<file path="config.mk">
export PLATFORM = asap7
export DESIGN_NAME = display_scan_controller
export DESIGN_NICKNAME = d
export VERILOG_FILES = /design/src/rtl/display_pkg.sv /design/src/rtl/seg7_hex_decoder.sv /design/src/rtl/display_scan_controller.sv
export SDC_FILE = /design/constraint.sdc
export NUM_CORES = 1
export LEC_CHECK = 0
export BUFFER_PORTS_ARGS = -buffer_cell BUFx4_ASAP7_75t_R
export CAP_MARGIN = 20
export CELL_PAD_IN_SITES_DETAIL_PLACEMENT = 1
export CELL_PAD_IN_SITES_GLOBAL_PLACEMENT = 1
export CORE_AREA = 1.5 1.5 11.5 16.7
export CORNER = TC
export DETAILED_ROUTE_END_ITERATION = 10
export DIE_AREA = 0 0 13 18.2
export HOLD_SLACK_MARGIN = 15.0
export PLACE_DENSITY_LB_ADDON = 0.1
export SETUP_SLACK_MARGIN = 50.0
export SLEW_MARGIN = 15
export SYNTH_ARGS = -nofsm -noshare
export SYNTH_HDL_FRONTEND = slang
export SYNTH_SLANG_ARGS = --single-unit
</file>
<file path="constraint.sdc">
# times in ps, capacitances in fF
create_clock -name clk -period 690 [get_ports clk]
set_input_delay 138 -clock clk [delete_from_list [all_inputs] [get_ports clk]]
set_output_delay 138 -clock clk [all_outputs]
set_load 0.5 [all_outputs]
</file>
<file path="src/rtl/display_pkg.sv">
// ---------------------------------------------------------------------------
// display_pkg
// Shared types and constants for the multiplexed 7-segment display path.
//   seg7_t        : segment vector {g,f,e,d,c,b,a}, active-high
//   SEG_BLANK     : all segments off
//   HEX_TO_SEG    : hex nibble (index) to segment pattern
//   scan_state_e  : scan controller states
// ---------------------------------------------------------------------------
package display_pkg;

  typedef logic [6:0] seg7_t;

  localparam seg7_t SEG_BLANK = 7'h00;

  localparam seg7_t HEX_TO_SEG [16] = '{
    7'h3F, 7'h06, 7'h5B, 7'h4F, 7'h66, 7'h6D, 7'h7D, 7'h07,
    7'h7F, 7'h6F, 7'h77, 7'h7C, 7'h39, 7'h5E, 7'h79, 7'h71
  };

  typedef enum logic [1:0] {
    OFF   = 2'd0,
    SHOW  = 2'd1,
    GUARD = 2'd2
  } scan_state_e;

endpackage

</file>
<file path="src/rtl/seg7_hex_decoder.sv">
// ---------------------------------------------------------------------------
// seg7_hex_decoder
// Purely combinational hex nibble to 7-segment pattern lookup.
//   i_nibble : 4-bit hex value
//   o_seg    : {g,f,e,d,c,b,a}, active-high
// ---------------------------------------------------------------------------
module seg7_hex_decoder
  import display_pkg::*;
(
  input  logic [3:0] i_nibble,
  output seg7_t      o_seg
);

  assign o_seg = HEX_TO_SEG[i_nibble];

endmodule

</file>
<file path="src/rtl/display_scan_controller.sv">
// ---------------------------------------------------------------------------
// display_scan_controller
// Time-multiplexes NUM_DIGITS hex digits onto one shared segment bus with
// one-hot digit enables and blank guard gaps between digits. New frames
// arrive over a valid/ready handshake into a pending buffer and are copied
// to the active buffer only at frame boundaries (or while OFF).
//   clk, rst_n   : clock, asynchronous active-low reset
//   enable       : 1 = scan, 0 = all digits off
//   load_valid   : frame offered
//   load_ready   : pending buffer empty
//   load_data    : nibble per digit, digit i = [4i+3:4i]
//   load_dp      : decimal point per digit
//   load_blank   : 1 = digit shows no segments
//   seg_out      : {g,f,e,d,c,b,a}, registered
//   dp_out       : decimal point, registered
//   digit_en     : one-hot digit enable, registered
// ---------------------------------------------------------------------------
module display_scan_controller
  import display_pkg::*;
#(
  parameter int NUM_DIGITS   = 4,
  parameter int REFRESH_DIV  = 1000,
  parameter int GUARD_CYCLES = 2
) (
  input  logic                    clk,
  input  logic                    rst_n,
  input  logic                    enable,
  input  logic                    load_valid,
  output logic                    load_ready,
  input  logic [4*NUM_DIGITS-1:0] load_data,
  input  logic [NUM_DIGITS-1:0]   load_dp,
  input  logic [NUM_DIGITS-1:0]   load_blank,
  output seg7_t                   seg_out,
  output logic                    dp_out,
  output logic [NUM_DIGITS-1:0]   digit_en
);

  localparam int IDX_W  = $clog2(NUM_DIGITS);
  localparam int CNT_W  = (REFRESH_DIV > 1) ? $clog2(REFRESH_DIV) : 1;
  localparam int GCNT_W = (GUARD_CYCLES > 1) ? $clog2(GUARD_CYCLES) : 1;

  localparam logic [IDX_W-1:0]  IDX_LAST  = IDX_W'(NUM_DIGITS - 1);
  localparam logic [CNT_W-1:0]  CNT_LAST  = CNT_W'(REFRESH_DIV - 1);
  localparam logic [GCNT_W-1:0] GCNT_LAST = GCNT_W'((GUARD_CYCLES > 0) ? GUARD_CYCLES - 1 : 0);

  // Scan state
  scan_state_e         r_state;
  logic [IDX_W-1:0]    r_index;
  logic [CNT_W-1:0]    r_cnt;
  logic [GCNT_W-1:0]   r_gcnt;

  scan_state_e         w_state_next;
  logic [IDX_W-1:0]    w_index_next;
  logic [CNT_W-1:0]    w_cnt_next;
  logic [GCNT_W-1:0]   w_gcnt_next;
  logic [IDX_W-1:0]    w_index_inc;
  logic                w_wrap;

  // Frame buffers
  logic [4*NUM_DIGITS-1:0] r_act_data,  r_pend_data;
  logic [NUM_DIGITS-1:0]   r_act_dp,    r_pend_dp;
  logic [NUM_DIGITS-1:0]   r_act_blank, r_pend_blank;
  logic                    r_pend_full;
  logic                    r_load_ready;

  logic [4*NUM_DIGITS-1:0] w_act_data_next;
  logic [NUM_DIGITS-1:0]   w_act_dp_next;
  logic [NUM_DIGITS-1:0]   w_act_blank_next;
  logic                    w_commit;
  logic                    w_xfer;
  logic                    w_pend_full_next;

  // Output path
  logic [3:0]            w_nibble [NUM_DIGITS];
  logic [NUM_DIGITS-1:0] w_onehot;
  seg7_t                 w_dec_seg;
  seg7_t                 w_seg_next;
  logic                  w_dp_next;
  logic [NUM_DIGITS-1:0] w_digit_en_next;
  seg7_t                 r_seg;
  logic                  r_dp;
  logic [NUM_DIGITS-1:0] r_digit_en;

  // ---------------- FSM: state register ----------------
  always_ff @(posedge clk or negedge rst_n) begin
    if (!rst_n) begin
      r_state <= OFF;
      r_index <= '0;
      r_cnt   <= '0;
      r_gcnt  <= '0;
    end else begin
      r_state <= w_state_next;
      r_index <= w_index_next;
      r_cnt   <= w_cnt_next;
      r_gcnt  <= w_gcnt_next;
    end
  end

  assign w_index_inc = (r_index == IDX_LAST) ? '0 : r_index + 1'b1;

  // ---------------- FSM: next-state logic ----------------
  // w_wrap flags the edge where the index rolls over to digit 0, which is
  // the frame boundary used for committing the pending frame.
  always_comb begin
    w_state_next = r_state;
    w_index_next = r_index;
    w_cnt_next   = r_cnt;
    w_gcnt_next  = r_gcnt;
    w_wrap       = 1'b0;
    if (!enable) begin
      w_state_next = OFF;
      w_index_next = '0;
      w_cnt_next   = '0;
      w_gcnt_next  = '0;
    end else begin
      unique case (r_state)
        OFF: begin
          w_state_next = SHOW;
          w_index_next = '0;
          w_cnt_next   = '0;
        end
        SHOW: begin
          if (r_cnt == CNT_LAST) begin
            w_cnt_next = '0;
            if (GUARD_CYCLES > 0) begin
              w_state_next = GUARD;
              w_gcnt_next  = '0;
            end else begin
              w_index_next = w_index_inc;
              w_wrap       = (r_index == IDX_LAST);
            end
          end else begin
            w_cnt_next = r_cnt + 1'b1;
          end
        end
        GUARD: begin
          if (r_gcnt == GCNT_LAST) begin
            w_state_next = SHOW;
            w_cnt_next   = '0;
            w_index_next = w_index_inc;
            w_wrap       = (r_index == IDX_LAST);
          end else begin
            w_gcnt_next = r_gcnt + 1'b1;
          end
        end
        default: begin
          w_state_next = OFF;
        end
      endcase
    end
  end

  // ---------------- Handshake and double buffer ----------------
  // Commit requires a full pending buffer, and a transfer requires an empty
  // one, so a commit cycle can never also accept a new frame.
  assign w_commit         = r_pend_full & ((r_state == OFF) | w_wrap);
  assign w_xfer           = load_valid & r_load_ready;
  assign w_pend_full_next = w_xfer | (r_pend_full & ~w_commit);

  assign w_act_data_next  = w_commit ? r_pend_data  : r_act_data;
  assign w_act_dp_next    = w_commit ? r_pend_dp    : r_act_dp;
  assign w_act_blank_next = w_commit ? r_pend_blank : r_act_blank;

  always_ff @(posedge clk or negedge rst_n) begin
    if (!rst_n) begin
      r_act_data   <= '0;
      r_act_dp     <= '0;
      r_act_blank  <= '1;
      r_pend_data  <= '0;
      r_pend_dp    <= '0;
      r_pend_blank <= '1;
      r_pend_full  <= 1'b0;
      r_load_ready <= 1'b1;
    end else begin
      r_act_data  <= w_act_data_next;
      r_act_dp    <= w_act_dp_next;
      r_act_blank <= w_act_blank_next;
      if (w_xfer) begin
        r_pend_data  <= load_data;
        r_pend_dp    <= load_dp;
        r_pend_blank <= load_blank;
      end
      r_pend_full  <= w_pend_full_next;
      r_load_ready <= ~w_pend_full_next;
    end
  end

  // ---------------- FSM: output logic ----------------
  // Outputs are decoded from the post-edge state and buffer contents and
  // then registered, so enables, segments and dp all switch on one edge.
  for (genvar gi = 0; gi < NUM_DIGITS; gi++) begin : g_digit
    assign w_nibble[gi] = w_act_data_next[4*gi +: 4];
    assign w_onehot[gi] = (w_index_next == IDX_W'(gi));
  end

  seg7_hex_decoder u_decoder (
    .i_nibble (w_nibble[w_index_next]),
    .o_seg    (w_dec_seg)
  );

  always_comb begin
    w_digit_en_next = '0;
    w_seg_next      = SEG_BLANK;
    w_dp_next       = 1'b0;
    if (w_state_next == SHOW) begin
      w_digit_en_next = w_onehot;
      if (!w_act_blank_next[w_index_next]) begin
        w_seg_next = w_dec_seg;
        w_dp_next  = w_act_dp_next[w_index_next];
      end
    end
  end

  always_ff @(posedge clk or negedge rst_n) begin
    if (!rst_n) begin
      r_seg      <= SEG_BLANK;
      r_dp       <= 1'b0;
      r_digit_en <= '0;
    end else begin
      r_seg      <= w_seg_next;
      r_dp       <= w_dp_next;
      r_digit_en <= w_digit_en_next;
    end
  end

  assign seg_out    = r_seg;
  assign dp_out     = r_dp;
  assign digit_en   = r_digit_en;
  assign load_ready = r_load_ready;

endmodule

</file>
==> metrics.txt, run 1 <==
status=complete, no violations; Final setup viols=0; Area after DPL=between 60 and 70 um^2; Worst-path clk slew=26 ps; FP Rows=between 50 and 60; GRT Total Usage=approximately 6.4%; Worst Path Required=between 700 and 800 ps; final worst path period need=roughly 490 ps; kind of critical path=flop to flop; ANT cells=0; Clock Sinks=77; M2 Wirelength=442 um; DR vias/cell=between 6 and 7; Tcrit/Tclk final=70.6%; Core ar.=between 100 and 150 um^2; worst-margin pin slew=212 ps; fin util=a little under half; first-pass GRT wire length=1.93 mm; Yosys top cell by area=DFFASRHQNx1; clock insertion delay at the later pin of the skew report=approximately 66 ps; # hold bufs at CTS=0; internal power=0.233 mW; M3 wire len=619 um; flip-flop and latch count after synthesis=just under 80; CP top delay family=simple AND/OR/NAND/NOR gates; Cell Area, Synth=58.7 um^2; Die W=13 um; initial core utilization=39.8%; Clock Skew=5.38 ps; largest cells by area after synthesis=DFFASRHQNx1 50%, AOI22x1 5.5%, AND3x1 5.4%; Fillers=between 900 and 1,000; DIE AREA=237 um^2; post-CTS sizing=0; post-CTS setup buffer count=0; routed len/inst=2.00 um; drt pass-1 iters=4; final instance area=68.3 um^2; Via Count=around 3,800; chip height=about 18 um; M4 routed WL=68 um; crit-path max cell delay=roughly 110 ps; Most common cell on crit path=AOI22x1; clk root buf=BUFx4; Max Freq=~2100 MHz; sequential cell fraction of total power=43.9%; nets=498; final hold violations=0; worst slack, placed=189 ps; Slowest-stage cell, CP=DFFASRHQNx1; sw frac=around a third; hpwl dp=~830 um; Setup crit start kind=flop; Layout area overhead=16.4%; synth unique cells=40; GPL Wtd Cong=0.532; crit end category=flop; Bufs and invs on worst path=1; Yosys top cell area share=49.8%; crit-path cells=NOR3x1 > AO21x1 > BUFx3 > AOI22x1 > AOI22x1 > NAND2x1 > OR4x1 > AND5x1; clock power share=between 20 and 30%; Syn. warnings=1; share of layout cells above drive strength 1=28.2%; Ports=approximately 40; Cells after Synth=366; deepest level of the CTS H-tree=3; Antenna Nets Post-Route=0; CTS tree=built; I/O Buffers=40; final setup margin=203 ps; vias in the first global route=3,719; Syn Area/Cell=0.160 um^2; Psw=0.117 mW; combinational power share=between 30% and 40%; Async S/R FF share, synth=between 90% and 100%; max-cap check violation count=0; Max VDD drop=between 2 and 2.5 mV; CP max FO=16; Synth Flop Type=DFFASRHQNx1; Hold/Removal Path Class=flop to flop; Initial DRC Count=87; pwr/cell area=5130 nW/um^2; DR DRC count=0; Post-Route WL=1.17 mm; CP arrival=roughly 530 ps; Pleak=44.5 nW; Max Slew Vio Count=0; setup TNS=0 ps; RSZ-0062 raised after global routing=no; clock tree buffer depth=2; GRT overflow=0; sequential element share of the synthesized area=49.8%; slew margin rel.=33.9%; largest net degree at the start of global routing=78; Num CTS Buffers=9
==> final timing paths <==
path	from	end	slack (ps)	cells past startpoint
setup reg to reg	r_index[1]$_DFF_PN0_	seg_out[3]$_DFF_PN0_	203	8
min in group asynchronous	rst_n	r_pend_dp[1]$_DFFE_PN0P_	104	1
hold reg to reg	r_act_dp[0]$_DFF_PN0_	r_act_dp[0]$_DFF_PN0_	55	1
hold / removal	r_act_dp[0]$_DFF_PN0_	r_act_dp[0]$_DFF_PN0_	55	1
max in group asynchronous	rst_n	load_ready$_DFF_PN1_	495	1
setup / recovery	r_index[1]$_DFF_PN0_	seg_out[3]$_DFF_PN0_	203	8
==> power groups by stage <==
stage                     registers, mW  logic, mW  clock network, mW
after CTS                         0.154      0.108             0.0897
final                             0.154      0.108             0.0884
after detailed placement          0.157      0.108                  0
after global placement            0.157      0.106                  0
after global routing              0.155      0.114             0.0936
after floorplan                   0.154     0.0915                  0
==> placed cells by master (no fill, tap or decap), types with 2 or more instances in the layout <==
cell type,n
OR4x1,7
NOR3x1,2
DFFASRHQNx1,77
AO32x2,4
OR2x2,3
AO32x1,6
OR3x1,11
BUFx10,2
INVx1,19
AND3x1,36
XOR2x2,2
AND2x2,14
INVx4,4
AO21x1,22
OA21x2,29
AOI22x1,22
AND4x2,3
OR5x1,2
AOI21x1,11
BUFx3,2
NAND2x1,15
OAI21x1,6
OA211x2,11
TIEHIx1,77
NOR2x1,26
BUFx4,49
AO211x2,2
==> Yosys cell counts (5+ instances only) <==
| library cell | instances |
|---|---|
| AOI22x1 | 22 |
| OR3x1 | 11 |
| AOI21x1 | 11 |
| INVx1 | 19 |
| AND2x2 | 14 |
| BUFx6f | 5 |
| AO21x1 | 22 |
| BUFx2 | 13 |
| AO32x1 | 6 |
| DFFASRHQNx1 | 77 |
| NAND2x1 | 15 |
| OA21x2 | 29 |
| OR4x1 | 7 |
| AND3x1 | 36 |
| OAI21x1 | 6 |
| NOR2x1 | 26 |
| OA211x2 | 11 |
==> flip-flops by register name, summed over array words and instances, names as in the netlist, 2 cells and up <==
name / flops
r_act_data: 16
r_act_blank: 4
r_cnt: 10
r_pend_blank: 4
digit_en: 4
r_pend_data: 16
r_act_dp: 4
r_state: 2
r_pend_dp: 4
seg_out: 7
r_index: 2
==> logic make-up (layout without fill, tap and decap cells) <==
group	after synthesis	after routing	synth area share, %
simple gates	124	124	19.6
compound gates	116	116	23.3
flops	77	77	49.8
buf+inv	45	78	6.54
xor+xnor	2	2	0.547
fa+ha+maj	1	1	0.224
other cells	1	77	0.0746
==> stage by stage <==
stage	hold slack, ps	power, mW	instances
2_1_floorplan	53.4	0.245	442
3_3_place_gp	55.4	0.263	569
3_5_place_dp	55.6	0.265	569
4_1_cts	54.9	0.352	585
5_1_grt	56.2	0.363	585
6_report	54.6	0.350	585
==> routing by layer <==
layer  GRT usage [%]  share of wire (%)  vias up
M5              2.20                3.3        0
M4              1.79                5.8       36
M3              13.2                 53      149
M6                 0                  0        0
M1                 -                  -     1440
M7                 0                  0        -
M2              13.7                 38     2221
==> final cells by class <==
cell class | instances | area, um^2 | share of cell area [%]
sequential | 77 | 29.2 | 42.8
clock inverter | 4 | 0.350 | 0.513
tap | 110 | 3.21 | 4.70
clock buffer | 12 | 1.40 | 2.05
tie | 77 | 3.37 | 4.93
multi-input combinational | 243 | 25.6 | 37.5
inverter | 20 | 0.889 | 1.30
timing repair buffer | 42 | 4.26 | 6.24
==> worst reg2reg max path, stage by stage (launching register included) <==
cell,delay (ps)
DFFASRHQNx1,109
NOR3x1,45
AO21x1,75
BUFx3,64
AOI22x1,35
AOI22x1,38
NAND2x1,37
OR4x1,25
AND5x1,42
Power figures use the tool's default switching activity.
==> inputs of run 2 (changes only) <==
==> constraint.sdc (replaced) <==
# times in ps, capacitances in fF
create_clock -name clk -period 468 [get_ports clk]
set_input_delay 93.6 -clock clk [delete_from_list [all_inputs] [get_ports clk]]
set_output_delay 93.6 -clock clk [all_outputs]
set_load 0.5 [all_outputs]
==> metrics.txt, run 2 (synthesis results as in run 1) <==
I/O Buffers=40; final hold violations=0; Top Registers=r_act_data x16, r_pend_data x16, r_cnt x10; layer with the highest usage=M2; combinational power share=31.4%; post-CTS setup buffer count=0; final instance area=69.3 um^2; GRT Total Usage=roughly 6.2%; Worst-path clk slew=25 ps; Max VDD drop=2.32 mV; routed len/inst=1.93 um; initial core utilization=39.8%; # hold bufs at CTS=0; crit end category=flop; sw frac=approximately a third; DR vias/cell=between 6 and 7; kind of critical path=flop to flop; CP max FO=16; Die W=13 um; area taken by multi-input logic gates=25.6 um^2; first-pass GRT wire length=between 1.5 and 2 mm; Area after DPL=around 67 um^2; nets=508; M3 usage=12.8%; FP Rows=55; Psw=0.168 mW; Initial DRC Count=119; slew margin rel.=about a quarter; Final Non-Filler Cells=594; Post-Route WL=1.15 mm; Worst Hold Depth=3; Setup crit start kind=flop; fin util=46.9%; GRT overflow=0; Clock Skew=4.53 ps; internal power=0.350 mW; vias in the first global route=3,771; Hold/Removal Path Class=input port to flop; ANT cells=0; GPL Wtd Cong=0.532; Tcrit/Tclk final=86.7%; Max Freq=2470 MHz; M4 GRT Util=~1.8%; CP arrival=462 ps; clock insertion delay at the later pin of the skew report=approximately 64 ps; clock power share=25.2%; Max Slew Vio Count=0; Clock Sinks=77; Via Count=just under 4,000; Layout area overhead=18.0%; DR DRC count=0; largest net degree at the start of global routing=78; Core ar.=between 100 and 150 um^2; clock tree buffer depth=2; final worst path period need=406 ps; share of layout cells above drive strength 1=29.5%; clk root buf=BUFx4; chip height=18.2 um; post-CTS sizing=0; max-cap check violation count=0; deepest level of the CTS H-tree=3; Storage cell area=29.2 um^2; M2 GRT Util=a little over an eighth; RSZ-0062 raised after global routing=no; Antenna Nets Post-Route=0; DIE AREA=roughly 240 um^2; Cells after DPL=between 500 and 600; Fillers=941; CTS tree=built; pwr/cell area=7480 nW/um^2; Final setup viols=0; worst-margin pin slew=237 ps; Worst Path Required=approximately 520 ps; setup TNS=0 ps; hpwl dp=834 um; drt pass-1 iters=4; most frequent cells in the layout=77 x DFFASRHQNx1, 77 x TIEHIx1, 49 x BUFx4, 36 x AND3x1, 29 x OA21x2; Pleak=46.5 nW; Num CTS Buffers=9; sequential cell fraction of total power=a little over two fifths; Register-to-Register Path Depth=7; status=complete, no violations; Ports=41
[run 2: final timing paths]
path	from	to	slack (ps)
worst max-delay path	r_state[1]$_DFF_PN0_	seg_out[5]$_DFF_PN0_	62
worst min-delay path	load_blank[0]	r_pend_blank[0]$_DFFE_PN1P_	54
min in group asynchronous	rst_n	r_act_dp[1]$_DFF_PN0_	55
max in group asynchronous	rst_n	load_ready$_DFF_PN1_	325
worst min register to register	r_act_dp[0]$_DFF_PN0_	r_act_dp[0]$_DFF_PN0_	55
worst max register to register	r_state[1]$_DFF_PN0_	seg_out[5]$_DFF_PN0_	62
[run 2: power groups by stage]
| stage | clock, mW | sequential [mW] | combinational, mW |
|---|---|---|---|
| 4_1_cts | 0.133 | 0.226 | 0.162 |
| 5_1_grt | 0.140 | 0.227 | 0.171 |
| 6_report | 0.131 | 0.225 | 0.162 |
| 3_3_place_gp | 0 | 0.230 | 0.159 |
| 3_5_place_dp | 0 | 0.231 | 0.162 |
| 2_1_floorplan | 0 | 0.227 | 0.135 |
[run 2: per-stage QoR]
stage | hold slack, ps | power, mW | worst slack (ps)
floorplan | 53.4 | 0.362 | 105
global placement | 55.5 | 0.389 | 63.5
detailed placement | 56.5 | 0.392 | 54.1
CTS | 52.5 | 0.522 | 52.8
global route | 49.5 | 0.538 | 51.8
finish | 54.1 | 0.518 | 62.4
[run 2: layout make-up]
cell class | instances | share of cell area, %
clock buffer | 13 | 2.27
multi-input combinational | 243 | 37.0
sequential | 77 | 42.1
inverter | 20 | 1.28
timing repair buffer | 52 | 7.58
clock inverter | 2 | 0.253
tap | 110 | 4.63
tie | 77 | 4.86
[run 2: worst max-delay path, stage by stage, from the launching register on]
cell and delay, ps:
DFFASRHQNx1 91, NAND2x1 78, OA21x2 42, AOI22x1 14, AO32x2 50, OR2x4 39
OR4x1 42, OA211x2 39
[run 2: layer usage]
metal	vias up	wire (um)	part of all wire, %
M3	137	598	52
M6	0	0	0
M2	2237	451	39
M7	-	0	0
M4	35	61	5.3
M1	1459	-	-
M5	0	36	3.1
==> inputs of run 3 (changes only) <==
--- a/config.mk
+++ b/config.mk
@@ -15,6 +15,7 @@
 export DIE_AREA = 0 0 13 18.2
 export HOLD_SLACK_MARGIN = 15.0
 export PLACE_DENSITY_LB_ADDON = 0.1
+export RECOVER_POWER = 50
 export SETUP_SLACK_MARGIN = 50.0
 export SLEW_MARGIN = 15
 export SYNTH_ARGS = -nofsm -noshare
==> metrics.txt, run 3 (synthesis results as in run 1) <==
final worst path period need=slightly above 400 ps; Worst Hold Depth=3; RSZ-0062 raised after global routing=no; CP max FO=16; PnR Total Power=~0.52 mW; routed len/inst=1.93 um; M4 routed WL=about 61 um; Final setup viols=0; Num CTS Buffers=9; crit-path max cell delay=91 ps; GPL Wtd Cong=0.532; area taken by multi-input logic gates=25.6 um^2; Setup crit start kind=flop; most frequent cells in the layout=77 x DFFASRHQNx1, 77 x TIEHIx1, 48 x BUFx4, 36 x AND3x1, 29 x OA21x2; I/O Buffers=40; vias in the first global route=~3,800; GRT overflow=0; Layout area overhead=18.0%; initial core utilization=slightly below 40%; DR DRC count=0; post-CTS setup buffer count=0; Slowest-stage cell, CP=DFFASRHQNx1; # hold bufs at CTS=0; Storage cell area=between 20 and 30 um^2; internal reg-to-reg setup slack=between 60 and 70 ps; Via Count=3,851; Max Freq=2460 MHz; first-pass GRT wire length=1.90 mm; clock insertion delay at the later pin of the skew report=64 ps; failing checks=slew limit; crit-path cells=NAND2x1 > OA21x2 > AOI22x1 > AO32x2 > OR2x4 > OR4x1 > OA211x2; share of layout cells above drive strength 1=29.5%; Antenna Nets Post-Route=0; deepest level of the CTS H-tree=3; FP Rows=55; status=complete, but fails checks; Worst-path clk slew=26 ps; final hold violations=0; post-CTS sizing=0; Tcrit/Tclk final=between 80% and 90%; nets=508; M3 wire len=roughly 600 um; chip height=18.2 um; WHS Endpoint=r_pend_blank[0]$_DFFE_PN1P_; Initial DRC Count=117; Die W=roughly 13 um; setup TNS=0 ps; Top Registers=r_act_data x16, r_pend_data x16, r_cnt x10; FF-to-FF Start=r_state[1]$_DFF_PN0_; hpwl dp=834 um; CTS tree=built; ANT cells=0; largest net degree at the start of global routing=78; Register-to-Register Path Depth=7; Post-Route WL=1.15 mm; Worst Path Required=between 500 and 600 ps; max-cap check violation count=0; Core ar.=148 um^2; Fillers=between 900 and 1,000; worst hold start=load_blank[0]; GRT Total Usage=~6.2%; Max VDD drop=2.32 mV; CP arrival=between 400 and 500 ps; slew margin rel.=-18.4%; Max Slew Vio Count=78; pwr/cell area=7490 nW/um^2; clk root buf=BUFx4; drt pass-1 iters=3; Hold/Removal Path Class=input port to flop; crit end category=flop; DIE AREA=237 um^2; DR vias/cell=6.48; worst-margin pin slew=379 ps; Clock Sinks=77; Clock Skew=between 5 and 6 ps; M2 Wirelength=451 um; Ports=41; kind of critical path=flop to flop; clock tree buffer depth=2; Pleak=46.4 nW; Worst R2R End=seg_out[5]$_DFF_PN0_
-- run 3: changes by cell type in the layout (fill, tap and decap cells not counted) --
cell,before,now
BUFx3,10,9
BUFx4,49,48
BUFx2,1,3
-- run 3: power by group --
part	switching (mW)	leakage, nW	total [mW]	internal, mW
Clock	0.0670	2.20	0.131	0.0638
Combinational	0.0828	31.2	0.162	0.0796
Sequential	0.0186	13.0	0.225	0.206
-- run 3: through the flow --
stage	hold slack, ps	util (%)	area (um^2)	instances	setup WS (ps)
2_1_floorplan	53.4	-	62.0	442	105
3_3_place_gp	55.5	45.3	66.8	572	63.5
3_5_place_dp	56.5	45.3	66.8	572	54.1
4_1_cts	52.5	46.4	68.5	587	52.8
5_1_grt	49.5	46.9	69.2	594	51.8
6_report	53.0	46.9	69.2	594	61.9
-- run 3: worst max path at each step --
stage / start / end / slack, ps
finish: r_state[1]$_DFF_PN0_ / seg_out[5]$_DFF_PN0_ / 62
global route: r_state[1]$_DFF_PN0_ / seg_out[5]$_DFF_PN0_ / 52
CTS: r_state[0]$_DFF_PN0_ / seg_out[5]$_DFF_PN0_ / 53
detailed placement: enable / seg_out[3]$_DFF_PN0_ / 54
global placement: enable / seg_out[3]$_DFF_PN0_ / 63
floorplan: r_index[0]$_DFF_PN0_ / seg_out[3]$_DFF_PN0_ / 105
-- run 3: layout make-up --
class / count / area share [%]
well taps: 110 / 4.63
multi-input cells: 243 / 37.0
inverters: 20 / 1.29
tie cells: 77 / 4.87
clock inverters: 2 / 0.253
repair buffers: 52 / 7.52
flip-flops and latches: 77 / 42.2
clock buffers: 13 / 2.28
-- run 3: critical path: cells and delay by family (launching register included) --
kind | cells | cell delay, ps
AND/OR/NAND/NOR | 3 | 160
AO/OA/AOI/OAI | 4 | 145
flip-flops | 1 | 91
-- run 3: layer usage --
layer | vias up | part of all wire (%) | track usage, %
M7 | - | 0 | 0
M5 | 0 | 3.0 | 2.11
M2 | 2233 | 39 | 13.4
M4 | 31 | 5.3 | 1.75
M1 | 1459 | - | -
M6 | 0 | 0 | 0
M3 | 128 | 52 | 12.8
